File: config.mk
export PLATFORM = ihp-sg13g2
export DESIGN_NAME = multi_mode_timer
export DESIGN_NICKNAME = d
export VERILOG_FILES = /design/src/rtl/timer_pkg.sv /design/src/rtl/seg7_decode.sv /design/src/rtl/multi_mode_timer.sv
export SDC_FILE = /design/constraint.sdc
export NUM_CORES = 1
export LEC_CHECK = 0
export ABC_AREA = 1
export ABC_CLOCK_PERIOD_IN_PS = 3610
export BUFFER_PORTS_ARGS = -buffer_cell sg13g2_buf_2
export CORE_MARGIN = 17
export CORE_UTILIZATION = 62
export CTS_BUF_LIST = sg13g2_buf_16
export CTS_CLUSTER_SIZE = 7
export DETAILED_ROUTE_END_ITERATION = 12
export PLACE_DENSITY_LB_ADDON = 0.2
export SETUP_SLACK_MARGIN = 0.2
export SYNTH_ARGS = -nofsm -noshare
export SYNTH_HDL_FRONTEND = slang
export SYNTH_HIERARCHICAL = 1
export SYNTH_SLANG_ARGS = --single-unit
File: constraint.sdc
create_clock -name clk -period 3.61 [get_ports clk]
set_clock_uncertainty 0.1 [all_clocks]
set_input_delay 0.722 -clock clk [delete_from_list [all_inputs] [get_ports clk]]
set_output_delay 0.722 -clock clk [all_outputs]
set_load 0.05 [all_outputs]
File: src/rtl/timer_pkg.sv
// Shared definitions for the multi-mode timer: FSM state encoding,
// button indices and 7-segment digit patterns ({g..a}, active-high).
package timer_pkg;

  typedef enum logic [2:0] {
    SW_STOP = 3'd0,
    SW_RUN  = 3'd1,
    TM_STOP = 3'd2,
    TM_RUN  = 3'd3,
    TM_DONE = 3'd4,
    SET     = 3'd5
  } state_e;

  localparam int BTN_MODE  = 0;
  localparam int BTN_START = 1;
  localparam int BTN_SET   = 2;
  localparam int BTN_UP    = 3;
  localparam int BTN_DOWN  = 4;
  localparam int NUM_BTN   = 5;

  localparam logic [2:0] LED_STOPWATCH = 3'b001;
  localparam logic [2:0] LED_TIMER     = 3'b010;
  localparam logic [2:0] LED_SET       = 3'b100;

  localparam logic [6:0] SEG_0     = 7'h3F;
  localparam logic [6:0] SEG_1     = 7'h06;
  localparam logic [6:0] SEG_2     = 7'h5B;
  localparam logic [6:0] SEG_3     = 7'h4F;
  localparam logic [6:0] SEG_4     = 7'h66;
  localparam logic [6:0] SEG_5     = 7'h6D;
  localparam logic [6:0] SEG_6     = 7'h7D;
  localparam logic [6:0] SEG_7     = 7'h07;
  localparam logic [6:0] SEG_8     = 7'h7F;
  localparam logic [6:0] SEG_9     = 7'h6F;
  localparam logic [6:0] SEG_BLANK = 7'h00;

endpackage

File: src/rtl/seg7_decode.sv
// BCD digit to 7-segment pattern, segments ordered {g,f,e,d,c,b,a}.
module seg7_decode
  import timer_pkg::*;
(
  input  logic [3:0] bcd,
  output logic [6:0] seg
);

  always_comb begin
    seg = SEG_BLANK;
    case (bcd)
      4'd0: seg = SEG_0;
      4'd1: seg = SEG_1;
      4'd2: seg = SEG_2;
      4'd3: seg = SEG_3;
      4'd4: seg = SEG_4;
      4'd5: seg = SEG_5;
      4'd6: seg = SEG_6;
      4'd7: seg = SEG_7;
      4'd8: seg = SEG_8;
      4'd9: seg = SEG_9;
      default: seg = SEG_BLANK;
    endcase
  end

endmodule

File: src/rtl/multi_mode_timer.sv
// Stopwatch / countdown timer / preset editor with BCD count, debounced-free
// button edge events and a registered multiplexed-free 7-segment output.
module multi_mode_timer
  import timer_pkg::*;
#(
  parameter int DIGITS    = 6,
  parameter int TICK_DIV  = 50_000_000,
  parameter int BLINK_DIV = 25_000_000,
  parameter int SEG_INV   = 0
) (
  input  logic                  clk,
  input  logic                  reset,
  input  logic                  mode_btn,
  input  logic                  start_btn,
  input  logic                  set_btn,
  input  logic                  up_btn,
  input  logic                  down_btn,
  output logic [7*DIGITS-1:0]   seg,
  output logic [2:0]            led_mode,
  output logic                  led_run,
  output logic                  led_done
);

  localparam int NW = 4 * DIGITS;
  localparam int SW = 7 * DIGITS;
  localparam int CW = (DIGITS > 1) ? $clog2(DIGITS) : 1;
  localparam int TW = (TICK_DIV > 1) ? $clog2(TICK_DIV) : 1;
  localparam int BW = (BLINK_DIV > 1) ? $clog2(BLINK_DIV) : 1;

  localparam logic [TW-1:0] TICK_LAST  = TW'(TICK_DIV - 1);
  localparam logic [BW-1:0] BLINK_LAST = BW'(BLINK_DIV - 1);
  localparam logic [CW-1:0] CUR_LAST   = CW'(DIGITS - 1);
  localparam logic          INV_BIT    = (SEG_INV != 0);
  localparam logic [SW-1:0] SEG_RST    = {DIGITS{SEG_0}} ^ {SW{INV_BIT}};

  function automatic logic [NW-1:0] bcd_inc(input logic [NW-1:0] v);
    logic [NW-1:0] r;
    logic          c;
    r = v;
    c = 1'b1;
    for (int i = 0; i < DIGITS; i++) begin
      if (c) begin
        if (r[4*i +: 4] == 4'd9) begin
          r[4*i +: 4] = 4'd0;
        end else begin
          r[4*i +: 4] = r[4*i +: 4] + 4'd1;
          c = 1'b0;
        end
      end
    end
    return r;
  endfunction

  function automatic logic [NW-1:0] bcd_dec(input logic [NW-1:0] v);
    logic [NW-1:0] r;
    logic          b;
    r = v;
    b = 1'b1;
    for (int i = 0; i < DIGITS; i++) begin
      if (b) begin
        if (r[4*i +: 4] == 4'd0) begin
          r[4*i +: 4] = 4'd9;
        end else begin
          r[4*i +: 4] = r[4*i +: 4] - 4'd1;
          b = 1'b0;
        end
      end
    end
    return r;
  endfunction

  state_e                 state_q, state_d;
  logic [NW-1:0]          count_q, count_d;
  logic [NW-1:0]          preset_q, preset_d;
  logic [CW-1:0]          cursor_q, cursor_d;
  logic [TW-1:0]          presc_q, presc_d;
  logic [BW-1:0]          blink_cnt_q, blink_cnt_d;
  logic                   blink_q, blink_d;
  logic [NUM_BTN-1:0]     sync1_q, sync1_d;
  logic [NUM_BTN-1:0]     sync2_q, sync2_d;
  logic [NUM_BTN-1:0]     sync3_q, sync3_d;
  logic [SW-1:0]          seg_q, seg_d;
  logic [2:0]             led_mode_q, led_mode_d;
  logic                   led_run_q, led_run_d;
  logic                   led_done_q, led_done_d;

  logic [NUM_BTN-1:0]     evt;
  logic                   ev_mode, ev_start, ev_set, ev_up, ev_down;
  logic                   in_run, tick;
  logic [NW-1:0]          disp;
  logic [SW-1:0]          dec_raw;

  // Synchroniser and edge detect; the event is the first cycle sync2 sees high
  always_comb begin
    sync1_d  = {down_btn, up_btn, set_btn, start_btn, mode_btn};
    sync2_d  = sync1_q;
    sync3_d  = sync2_q;
    evt      = sync2_q & ~sync3_q;
    ev_mode  = evt[BTN_MODE];
    ev_start = evt[BTN_START] & ~evt[BTN_MODE];
    ev_set   = evt[BTN_SET]   & ~(|evt[BTN_START:BTN_MODE]);
    ev_up    = evt[BTN_UP]    & ~(|evt[BTN_SET:BTN_MODE]);
    ev_down  = evt[BTN_DOWN]  & ~(|evt[BTN_UP:BTN_MODE]);
  end

  assign in_run = (state_q == SW_RUN) || (state_q == TM_RUN);
  assign tick   = in_run && (presc_q == TICK_LAST);

  // Tick updates the count first; events may then override the state
  always_comb begin
    state_d  = state_q;
    count_d  = count_q;
    preset_d = preset_q;
    cursor_d = cursor_q;

    if (tick && state_q == SW_RUN) begin
      count_d = bcd_inc(count_q);
    end else if (tick && state_q == TM_RUN) begin
      count_d = bcd_dec(count_q);
      if (count_d == '0) state_d = TM_DONE;
    end

    case (state_q)
      SW_STOP: begin
        if (ev_mode)       state_d = TM_STOP;
        else if (ev_start) state_d = SW_RUN;
        else if (ev_down)  count_d = '0;
      end
      SW_RUN: begin
        if (ev_start) state_d = SW_STOP;
      end
      TM_STOP: begin
        if (ev_mode)                        state_d = SET;
        else if (ev_start && count_q != '0) state_d = TM_RUN;
      end
      TM_RUN: begin
        if (ev_start) state_d = TM_STOP;
      end
      TM_DONE: begin
        if (|evt) state_d = TM_STOP;
      end
      SET: begin
        if (ev_mode) begin
          state_d = SW_STOP;
        end else if (ev_set) begin
          cursor_d = (cursor_q == CUR_LAST) ? '0 : cursor_q + CW'(1);
        end else if (ev_up || ev_down) begin
          for (int i = 0; i < DIGITS; i++) begin
            if (cursor_q == CW'(i)) begin
              if (ev_up)
                preset_d[4*i +: 4] = (preset_q[4*i +: 4] == 4'd9) ? 4'd0 : preset_q[4*i +: 4] + 4'd1;
              else
                preset_d[4*i +: 4] = (preset_q[4*i +: 4] == 4'd0) ? 4'd9 : preset_q[4*i +: 4] - 4'd1;
            end
          end
        end
      end
      default: state_d = SW_STOP;
    endcase

    if (state_d == TM_STOP && state_q != TM_STOP) count_d  = preset_q;
    if (state_d == SET && state_q != SET)         cursor_d = '0;
  end

  // Prescaler and blink counter restart on every entry to their states
  always_comb begin
    presc_d     = '0;
    blink_cnt_d = '0;
    blink_d     = 1'b0;
    if ((state_d == SW_RUN || state_d == TM_RUN) && state_d == state_q)
      presc_d = tick ? '0 : presc_q + TW'(1);
    if (state_d == SET && state_q == SET) begin
      if (blink_cnt_q == BLINK_LAST) begin
        blink_cnt_d = '0;
        blink_d     = ~blink_q;
      end else begin
        blink_cnt_d = blink_cnt_q + BW'(1);
        blink_d     = blink_q;
      end
    end
  end

  assign disp = (state_q == SET) ? preset_q : count_q;

  for (genvar g = 0; g < DIGITS; g++) begin : g_dec
    seg7_decode u_dec (
      .bcd (disp[4*g +: 4]),
      .seg (dec_raw[7*g +: 7])
    );
  end

  always_comb begin
    seg_d = dec_raw;
    for (int i = 0; i < DIGITS; i++) begin
      if (state_q == SET && blink_q && cursor_q == CW'(i)) seg_d[7*i +: 7] = SEG_BLANK;
    end
    seg_d = seg_d ^ {SW{INV_BIT}};

    case (state_q)
      SW_STOP, SW_RUN:          led_mode_d = LED_STOPWATCH;
      TM_STOP, TM_RUN, TM_DONE: led_mode_d = LED_TIMER;
      default:                  led_mode_d = LED_SET;
    endcase
    led_run_d  = in_run;
    led_done_d = (state_q == TM_DONE);
  end

  always_ff @(posedge clk) begin
    if (reset) begin
      state_q     <= SW_STOP;
      count_q     <= '0;
      preset_q    <= '0;
      cursor_q    <= '0;
      presc_q     <= '0;
      blink_cnt_q <= '0;
      blink_q     <= 1'b0;
      sync1_q     <= '0;
      sync2_q     <= '0;
      sync3_q     <= '0;
      seg_q       <= SEG_RST;
      led_mode_q  <= LED_STOPWATCH;
      led_run_q   <= 1'b0;
      led_done_q  <= 1'b0;
    end else begin
      state_q     <= state_d;
      count_q     <= count_d;
      preset_q    <= preset_d;
      cursor_q    <= cursor_d;
      presc_q     <= presc_d;
      blink_cnt_q <= blink_cnt_d;
      blink_q     <= blink_d;
      sync1_q     <= sync1_d;
      sync2_q     <= sync2_d;
      sync3_q     <= sync3_d;
      seg_q       <= seg_d;
      led_mode_q  <= led_mode_d;
      led_run_q   <= led_run_d;
      led_done_q  <= led_done_d;
    end
  end

  assign seg      = seg_q;
  assign led_mode = led_mode_q;
  assign led_run  = led_run_q;
  assign led_done = led_done_q;

endmodule

==> results of run 1 <==
[worst max-delay path, delay by kind of cell (launching register included)]
| kind | cells | cell delay (ps) |
|---|---|---|
| and+or+nand+nor | 18 | 1960 |
| DFF | 1 | 220 |
| buffers and inverters | 5 | 730 |
[registers in the layout, summed over array words and instances, names as in the netlist]
register	flops
led_run	1
led_mode	3
led_done	1
state_q	3
cursor_q	3
sync3_q	5
blink_cnt_q	25
blink_q	1
preset_q	24
sync1_q	5
count_q	24
seg	42
sync2_q	5
presc_q	26
[cell families (layout without fill, tap and decap cells)]
family / after synthesis / in the layout
other: 1 / 168
DFF: 168 / 168
buffers and inverters: 304 / 393
muxes: 1 / 1
xor gates and xnor gates: 62 / 62
AOI/OAI and AO/OA: 239 / 239
and+or+nand+nor: 677 / 677
[repair_timing]
action / in CTS / in global routing
resized for setup: 0 / 0
hold buffers: 0 / 0
setup buffers: 0 / 7
endpoints found under the setup margin: 0 / 65
[power groups by stage]
| stage | combinational, mW | clock (mW) | sequential, mW |
|---|---|---|---|
| 5_1_grt | 0.845 | 2.80 | 2.65 |
| 3_5_place_dp | 0.737 | 0 | 2.66 |
| 4_1_cts | 0.746 | 2.71 | 2.64 |
| 3_3_place_gp | 0.723 | 0 | 2.65 |
| 2_1_floorplan | 0.523 | 0 | 2.74 |
| 6_report | 0.769 | 2.69 | 2.64 |
[final timing paths]
path | slack (ps) | end | cells past startpoint | startpoint
setup / recovery | 490 | count_q[15] | 23 | count_q[2]
hold / removal | 150 | sync2_q[0] | 1 | sync1_q[0]
setup reg to reg | 490 | count_q[15] | 23 | count_q[2]
hold reg to reg | 150 | sync2_q[0] | 1 | sync1_q[0]
[routing by layer]
| metal | share of wire | vias to the layer above |
|---|---|---|
| Metal3 | 0.40 | 360 |
| Metal5 | 0.00012 | - |
| Metal2 | 0.53 | 4103 |
| Metal1 | - | 5085 |
| Metal4 | 0.064 | 2 |
[stage by stage]
step | total power [mW] | instances | worst slack, ps | area, µm²
finish | 6.095 | 1708 | 486.8 | 23080
CTS | 6.096 | 1701 | 265.6 | 23020
global placement | 3.378 | 1644 | 509.4 | 20750
detailed placement | 3.393 | 1644 | 314.5 | 20750
global route | 6.289 | 1708 | 197.1 | 23080
floorplan | 3.260 | 1619 | 1095 | 20640
[placed cells by master, fill, tap and decap left out, types with 48 or more instances in the layout]
cell type	count
inv_1	208
o21ai_1	119
xnor2_1	56
nor2_1	162
nand2_1	199
nand3_1	66
buf_1	52
a21oi_1	82
buf_2	56
nor3_1	48
buf_16	49
tiehi	168
dfrbpq_1	168
[layout make-up]
type,count,area (µm²)
clock buffers,49,2223
clock inverters,8,43.55
fillers,1407,7631
inverters,227,1335
multi-input cells,979,9132
flip-flops and latches,168,8230
tie cells,168,1219
repair buffers,109,899.9
==> results.cfg, run 1 <==
[cts]
clock_path_buffers = 3
cts-root-buf = buf_16
path_clk_slew_ps = 20
cts_buffers = 49
tritoncts = done
clk_latency_ps = 290
clkSinkCount = 168
cts.htree.levels = 5

[logic_synthesis]
yosys-top-cells-count = inv_1 (200), nand2_1 (199), dfrbpq_1 (168)
yosys.area_share.simple = 0.3044
synth_seq_area_share = 0.4237
ys_warn_count = 9
syn_avg_cell_area_um2 = 13.38
yosys_register_bits = 168
ys_types = 36
synthXorXnorAreaFrac = 0.04633
muxShareOfSynthArea = 0.0009341
syn-cell-area_mm2 = 0.01942
yosysTopAreaCellShare = 0.4237
synth.most_common_cell = inv_1
netlist_instances = 1452
synth-compound-area-share = 0.1184
yosys.area.top_type = dfrbpq_1
synth_comb_area_leader = simple AND/OR/NAND/NOR gates
synthTopCellsByArea = dfrbpq_1 (42%), nand2_1 (7.4%), nor2_1 (6.1%), inv_1 (5.6%), o21ai_1 (5.6%)
synthFlopType = dfrbpq_1

[setup_path]
end_kind = flip-flop
critPathLaunchType = flip-flop
max_stage_delay_ps = 250
worstSetupPathType = reg -> reg
worstPathMaxFanout = 8
worstPathCellList = inv_2, nand4_1, buf_2, nor3_2, nand4_1, nor3_2, nand3_1, nor2_2, nand3_1, nor2b_1, nand3_1, buf_4, nand2_1, nand2_1, nand2_1, nand2_1, nor2b_2, nor2b_2, buf_1, buf_1, nand3_1, nand2_1, nor2b_2
worstPathArrival_ps = 3190
critPathSlowestCell = nor3_2
cpMostUsedCell = nand2_1
required_ps = 3680

[global_route]
grtUsageTotal = 0.1016
grt_busiest_layer = Metal2
gr-usage-metal3 = 0.1460
grt.overflow.total = 0
grt_max_degree = 17
antenna_found_initial = 0
globalRoutemetal4Util = 0.004262
grtUsagemetal2 = 0.2710
grt_pass1_vias = 9076
grt_pass1_wl_mm = 54.96

[sta]
drv_fanout = 1
rsz0062_at_grt = false
fin_crit_sh = 0.8651
setup_viol = 0
layout_min_cycle_time_ps = 3123
maxClockFrequency_ghz = 0.3202
whs_ps = 154.0
hold_viol_final = 0
fin_setup_tns_ps = 0
final_max_slew_viol_count = 0
worstMarginPinSlew_ps = 490.1
slew_headroom = 0.8045

[pwr]
p_leak_nw = 622.7
power.clock.fraction = 0.441
seqPwrFrac = 0.433
swShare = 0.2046
power_frac_comb = 0.126
p_switching_mw = 1.247
vdd_drop_max_mv = 2.607
power_density_mw_per_mm2 = 264.1
p_int_mw = 4.848

[final_layout]
antenna_cells = 0
nNetsFinal = 1709
final_util = 0.7515
drive_gt1_frac = 0.1458
synthToLayoutAreaGrowth_pct = 18.83

[die]
start_util = 0.6324
die-area_mm2 = 0.04452
die_x_um = 211.0
num_tap_cells = 0
row_count = 46
ios = 54
fp.dieH_um = 211.0
core_area_mm2 = 0.03071

[place]
hpwl_mm = 25.94
numPortBuffers = 53
gp_congestion = 0.5041

[route]
vias = 9550
metal4_length_mm = 2.174
drt-vias-per-instance = 5.591
drt-metal2-wl_mm = 18.12
wl_per_cell_um = 19.93
dr.pass1.iters = 4
ant_nets = 0
drtIter0Drc = 655
wl_mm = 34.04
remaining_drc_errors = 0
wl_metal3_mm = 13.74

[hold_path]
hp-class = reg -> reg

[run]
maxCapViolCount = 0

[run_status]
violations = fanout limit
status = complete, but fails checks
No activity file was read; power rests on OpenSTA's default activity.
==> run 2: changes to the inputs <==
--- a/config.mk
+++ b/config.mk
@@ -5,10 +5,8 @@
 export SDC_FILE = /design/constraint.sdc
 export NUM_CORES = 1
 export LEC_CHECK = 0
-export ABC_AREA = 1
-export ABC_CLOCK_PERIOD_IN_PS = 3610
 export BUFFER_PORTS_ARGS = -buffer_cell sg13g2_buf_2
-export CORE_MARGIN = 17
+export CORE_MARGIN = 22
 export CORE_UTILIZATION = 62
 export CTS_BUF_LIST = sg13g2_buf_16
 export CTS_CLUSTER_SIZE = 7
==> run 2 against run 1 <==
Global-route usage decreased by 0.16 points. Sequential power decreased by 6%. The run still ends with fanout limit unresolved. Setup slack improved by 560 ps. First-iteration DRC count decreased by 3.8%. Core utilization decreased by 1.4 points. Flip-flop and latch count unchanged. Critical path depth decreased by 14.
==> results.cfg, run 2 <==
[final_layout]
register_area_mm2 = 0.008230
synthToLayoutAreaGrowth_pct = 15.86
drive_gt1_frac = 0.07849
n_fill_cell = 1449
final_util = 0.7372
fin_cells = 1618
nNetsFinal = 1619
final_cell_mix = dfrbpq_1 (168), tiehi (168), nor2_1 (114)
finish.instance_area_mm2 = 0.02376
antenna_cells = 0
largest_register_ffs = 42
multi_input_area_mm2 = 0.01055

[logic_synthesis]
yosys.area.top_type = dfrbpq_1
syn-cell-area_mm2 = 0.02051
netlist_instances = 1369
synth_seq_area_share = 0.4013
synthFlopType = dfrbpq_1
ys_types = 38
yosys_register_bits = 168
syn_avg_cell_area_um2 = 14.98
yosysTopAreaCellShare = 0.4013
yosys-top-cells-count = dfrbpq_1 (168), nor2_1 (114), a21oi_1 (110)
ys_warn_count = 9
synthTopCellsByArea = dfrbpq_1 (40%), a21oi_1 (4.9%), o21ai_1 (4.1%), nor2_1 (4.0%), mux2_1 (3.9%)
synth.most_common_cell = dfrbpq_1

[setup_path]
required_ps = 3680
rr_worst_depth = 9
worstPathCellList = nor4_2, nand4_1, nor4_2, nor4_2, a21o_1, or3_1, buf_1, buf_1, mux2_1
cp.depth = 9
worstPathMaxFanout = 8
max_stage_delay_ps = 440
cp_top_family = simple AND/OR/NAND/NOR gates
worstPathArrival_ps = 2630
end_kind = flip-flop
worstSetupPathType = reg -> reg
critPathSlowestCell = nand4_1
critPathLaunchType = flip-flop
cpMostUsedCell = nor4_2
crit_buf_inv = 2

[run_status]
status = complete, but fails checks
violations = fanout limit

[run]
maxCapViolCount = 0

[route]
drtIter0Drc = 630
remaining_drc_errors = 0
wl_per_cell_um = 23.52
dr.pass1.iters = 5
drt-vias-per-instance = 6.285
vias = 10170
ant_nets = 0
wl_mm = 38.05

[global_route]
grt_pass1_wl_mm = 61.57
grt.overflow.total = 0
antenna_found_initial = 0
grtUsageTotal = 0.1001
grt_max_degree = 17
grt_pass1_vias = 9762

[sta]
rsz0062_at_grt = false
drv_fanout = 1
maxClockFrequency_ghz = 0.3901
fin_crit_sh = 0.7100
final_max_slew_viol_count = 0
hold_viol_final = 0
fin_ws_ps = 1047
whs_ps = 156.0
fin_setup_tns_ps = 0
slew_headroom = 0.6665
layout_min_cycle_time_ps = 2563
worstMarginPinSlew_ps = 836.1
setup_viol = 0

[hold_path]
holdPathStages = 1
hp-class = reg -> reg

[die]
core_area_mm2 = 0.03223
num_tap_cells = 0
die_x_um = 225.9
start_util = 0.6363
die-area_mm2 = 0.05102
fp.dieH_um = 225.9
ios = 54
row_count = 47

[place]
gp_congestion = 0.5144
dp_slack_ps = 1139
hpwl_mm = 27.95
place_area_mm2 = 0.02150
numPortBuffers = 53
place_inst = 1561

[pwr]
vdd_drop_max_mv = 3.798
power_mw = 5.276
power_density_mw_per_mm2 = 222.0
p_leak_nw = 679.7

[cts]
clock_path_buffers = 3
cts_buffers = 49
cts-root-buf = buf_16
holdBufCountCts = 0
ctsResizeCount = 0
tritoncts = done
clkSinkCount = 168
clk_latency_ps = 290
path_clk_slew_ps = 20
cts.htree.levels = 5
cts_setup_buffers = 0
==> run 2: cell count changes after synthesis, moves of 43 or more <==
cell	before	now
a21o_1	3	58
inv_1	200	41
mux2_1	1	44
nand2_1	199	107
nand2_2	44	0
nor2_1	162	114
==> run 2: report_power, final <==
group / internal [mW] / switching (mW)
Combinational: 0.0326 / 0.0727
Sequential: 2.47 / 0.00245
Clock: 1.97 / 0.723
==> run 2: final timing paths <==
| kind | from | to | slack, ps |
|---|---|---|---|
| hold / removal | sync1_q[3] | sync2_q[3] | 160 |
| setup reg to reg | count_q[1] | count_q[15] | 1050 |
| hold reg to reg | sync1_q[3] | sync2_q[3] | 160 |
| setup / recovery | count_q[1] | count_q[15] | 1050 |
==> run 2: layout make-up <==
type | count | area share
clock inverters | 8 | 0.001832
multi-input cells | 1021 | 0.4438
tie cells | 168 | 0.05131
repair buffers | 163 | 0.05383
inverters | 41 | 0.009391
flip-flops and latches | 168 | 0.3463
clock buffers | 49 | 0.09353
==> run 2: cells by family (layout without fill, tap and decap cells) <==
logic type	count (synthesis)	after routing	synth area share
muxes	45	45	0.04078
buffers and inverters	179	261	0.08422
other	1	168	0.0003539
and+or+nand+nor	601	601	0.2710
xor gates and xnor gates	72	72	0.05096
DFF	168	168	0.4013
AOI/OAI and AO/OA	303	303	0.1514
==> run 2: metal layers <==
| layer | GRT usage | wire [µm] | vias to the layer above |
|---|---|---|---|
| Metal1 | - | - | 5191 |
| Metal4 | 0.003282 | 2481 | 15 |
| Metal3 | 0.1464 | 16040 | 452 |
| Metal2 | 0.2643 | 19430 | 4511 |
| Metal5 | 0 | 108 | - |
==> run 2: worst register-to-register path, stage by stage (launching register included) <==
cell,delay [ps]
dfrbpq_1,240
nor4_2,340
nand4_1,440
nor4_2,250
nor4_2,100
a21o_1,140
or3_1,250
buf_1,200
buf_1,200
mux2_1,170
==> run 3: changes to the inputs <==
--- a/config.mk
+++ b/config.mk
@@ -5,9 +5,10 @@
 export SDC_FILE = /design/constraint.sdc
 export NUM_CORES = 1
 export LEC_CHECK = 0
+export ABC_AREA = 1
 export BUFFER_PORTS_ARGS = -buffer_cell sg13g2_buf_2
 export CORE_MARGIN = 22
-export CORE_UTILIZATION = 62
+export CORE_UTILIZATION = 56
 export CTS_BUF_LIST = sg13g2_buf_16
 export CTS_CLUSTER_SIZE = 7
 export DETAILED_ROUTE_END_ITERATION = 12
==> constraint.sdc (replaced) <==
create_clock -name clk -period 2.08 [get_ports clk]
set_clock_uncertainty 0.1 [all_clocks]
set_input_delay 0.416 -clock clk [delete_from_list [all_inputs] [get_ports clk]]
set_output_delay 0.416 -clock clk [all_outputs]
set_load 0.05 [all_outputs]
==> run 3 against run 2 <==
The flow finishes with violations (fanout limit, setup timing). Combinational power rose to 16 times the previous value. Fmax shrank 8.3%. Final area rose by 7.6%. Flip-flop and latch count unchanged. Register-to-register slack worse by 1800 ps. Sequential power is 84% higher. Via count rose by 3.1%. Largest cell class unchanged. Cell count grew 20%. Core utilization rose by 0.59 points. Wire length increased by 1.6%. Highest routed layer unchanged. Sequential share of layout area decreased by 2.4 points. Die area rose by 3.9%.
==> results.cfg, run 3 (synthesized netlist as in run 1, its figures left out) <==
[run_status]
status = complete, but fails checks
violations = fanout limit, setup timing

[route]
remaining_drc_errors = 0
wl_metal3_mm = 15.36
dr.pass1.iters = 5
metal4_length_mm = 2.616
drt-vias-per-instance = 5.390
ant_nets = 0
wl_per_cell_um = 19.88
drtIter0Drc = 694
drt-metal2-wl_mm = 20.66
vias = 10480
wl_mm = 38.67

[setup_path]
r2r-end = presc_q[21]
cp.depth = 27
worstPathMaxFanout = 6
worstPathArrival_ps = 2860
crit_end = presc_q[21]
worstSetupPathType = reg -> reg
cp-startpoint = count_q[0]
reg2reg_setup_slack_ps = -720
required_ps = 2140
cpMostUsedCell = buf_1
critPathLaunchType = flip-flop
cp_top_family = simple AND/OR/NAND/NOR gates
crit_buf_inv = 10
end_kind = flip-flop
max_stage_delay_ps = 190
critPathSlowestCell = nor3_2
timing.rr.start = count_q[0]
rr_worst_depth = 27

[die]
num_tap_cells = 0
die-area_mm2 = 0.05301
core_area_mm2 = 0.03441
start_util = 0.5646
ios = 54
row_count = 49
die_x_um = 230.2
fp.dieH_um = 230.2

[cts]
clk_latency_ps = 290
path_clk_slew_ps = 20
clkSinkCount = 168
cts.htree.levels = 5
holdBufCountCts = 0
clock_path_buffers = 3
cts_buffers = 49
cts-root-buf = buf_16
tritoncts = done

[pwr]
p_switching_mw = 2.343
power.clock.fraction = 0.432
power_density_mw_per_mm2 = 428.7
p_int_mw = 8.618
vdd_drop_max_mv = 16.98
p_leak_nw = 731.3
power_mw = 10.96
power_frac_comb = 0.152
seqPwrFrac = 0.416
swShare = 0.2138

[sta]
maxClockFrequency_ghz = 0.3577
final_max_slew_viol_count = 0
layout_min_cycle_time_ps = 2796
slew_headroom = 0.8261
hold_viol_final = 0
fin_ws_ps = -715.5
rsz0062_at_grt = true
setup_viol = 82
fin_crit_sh = 1.344
worstMarginPinSlew_ps = 436.0
drv_fanout = 1

[final_layout]
drive_gt1_frac = 0.1825
final_cell_mix = buf_1 (241), inv_1 (207), nand2_1 (184)
synthToLayoutAreaGrowth_pct = 31.63
antenna_cells = 0
layout_commonest_cell = buf_1
final_util = 0.7431
largest_register_ffs = 42
nNetsFinal = 1945

[place]
dp_slack_ps = -731.9
numPortBuffers = 53
hpwl_mm = 29.18
gp_congestion = 0.4930

[global_route]
grt_pass1_vias = 9928
grt.overflow.total = 0
grtUsageTotal = 0.09752
antenna_found_initial = 0
grt_pass1_wl_mm = 61.19
grt_max_degree = 17

[hold_path]
hp-class = reg -> reg
holdPathStages = 1

[run]
maxCapViolCount = 0
==> run 3: layout make-up <==
type | instances | area, µm²
Multi-Input combinational cell | 979 | 9371
Fill cell | 1555 | 8838
Sequential cell | 168 | 8232
Timing Repair Buffer | 345 | 3132
Clock buffer | 49 | 2223
Inverter | 227 | 1343
Tie cell | 168 | 1219
Clock inverter | 9 | 48.99
==> run 3: how the worst min path moves through the flow <==
stage | startpoint | to | slack [ps]
after global placement | sync1_q[0] | sync2_q[0] | 150
after CTS | set_btn | sync1_q[2] | 150
after global routing | set_btn | sync1_q[2] | 140
final | sync1_q[1] | sync2_q[1] | 160
after detailed placement | sync1_q[2] | sync2_q[2] | 150
after floorplan | blink_cnt_q[0] | blink_cnt_q[0] | 150
==> run 3: power groups by stage <==
stage / clock, mW / sequential (mW) / combinational, mW
5_1_grt: 4.94 / 4.57 / 1.81
4_1_cts: 4.78 / 4.56 / 1.58
2_1_floorplan: 0 / 4.75 / 0.921
3_5_place_dp: 0 / 4.59 / 1.52
3_3_place_gp: 0 / 4.59 / 1.50
6_report: 4.74 / 4.56 / 1.66
==> run 3: timing repair <==
action | in CTS | in global routing
setup endpoints to repair | 82 | 93
resized for setup | 29 | 34
pin swaps | 10 | 8
setup buffers | 11 | 13
==> run 3: stage by stage <==
| stage | TNS, ps | instance area, µm² | hold slack (ps) | cells |
|---|---|---|---|---|
| global placement | -42150 | 22700 | 149.6 | 1863 |
| global route | -63600 | 25570 | 140.0 | 1945 |
| finish | -52870 | 25570 | 155.7 | 1945 |
| floorplan | -26040 | 20780 | 145.6 | 1619 |
| CTS | -50310 | 25230 | 155.0 | 1932 |
| detailed placement | -50350 | 22700 | 151.4 | 1863 |
==> run 3: layer usage <==
metal / vias up / part of all wire / global-route usage
Metal1: 5566 / - / -
Metal2: 4474 / 0.53 / 0.2577
Metal3: 428 / 0.40 / 0.1421
Metal4: 15 / 0.068 / 0.003795
Metal5: - / 0.00088 / 0
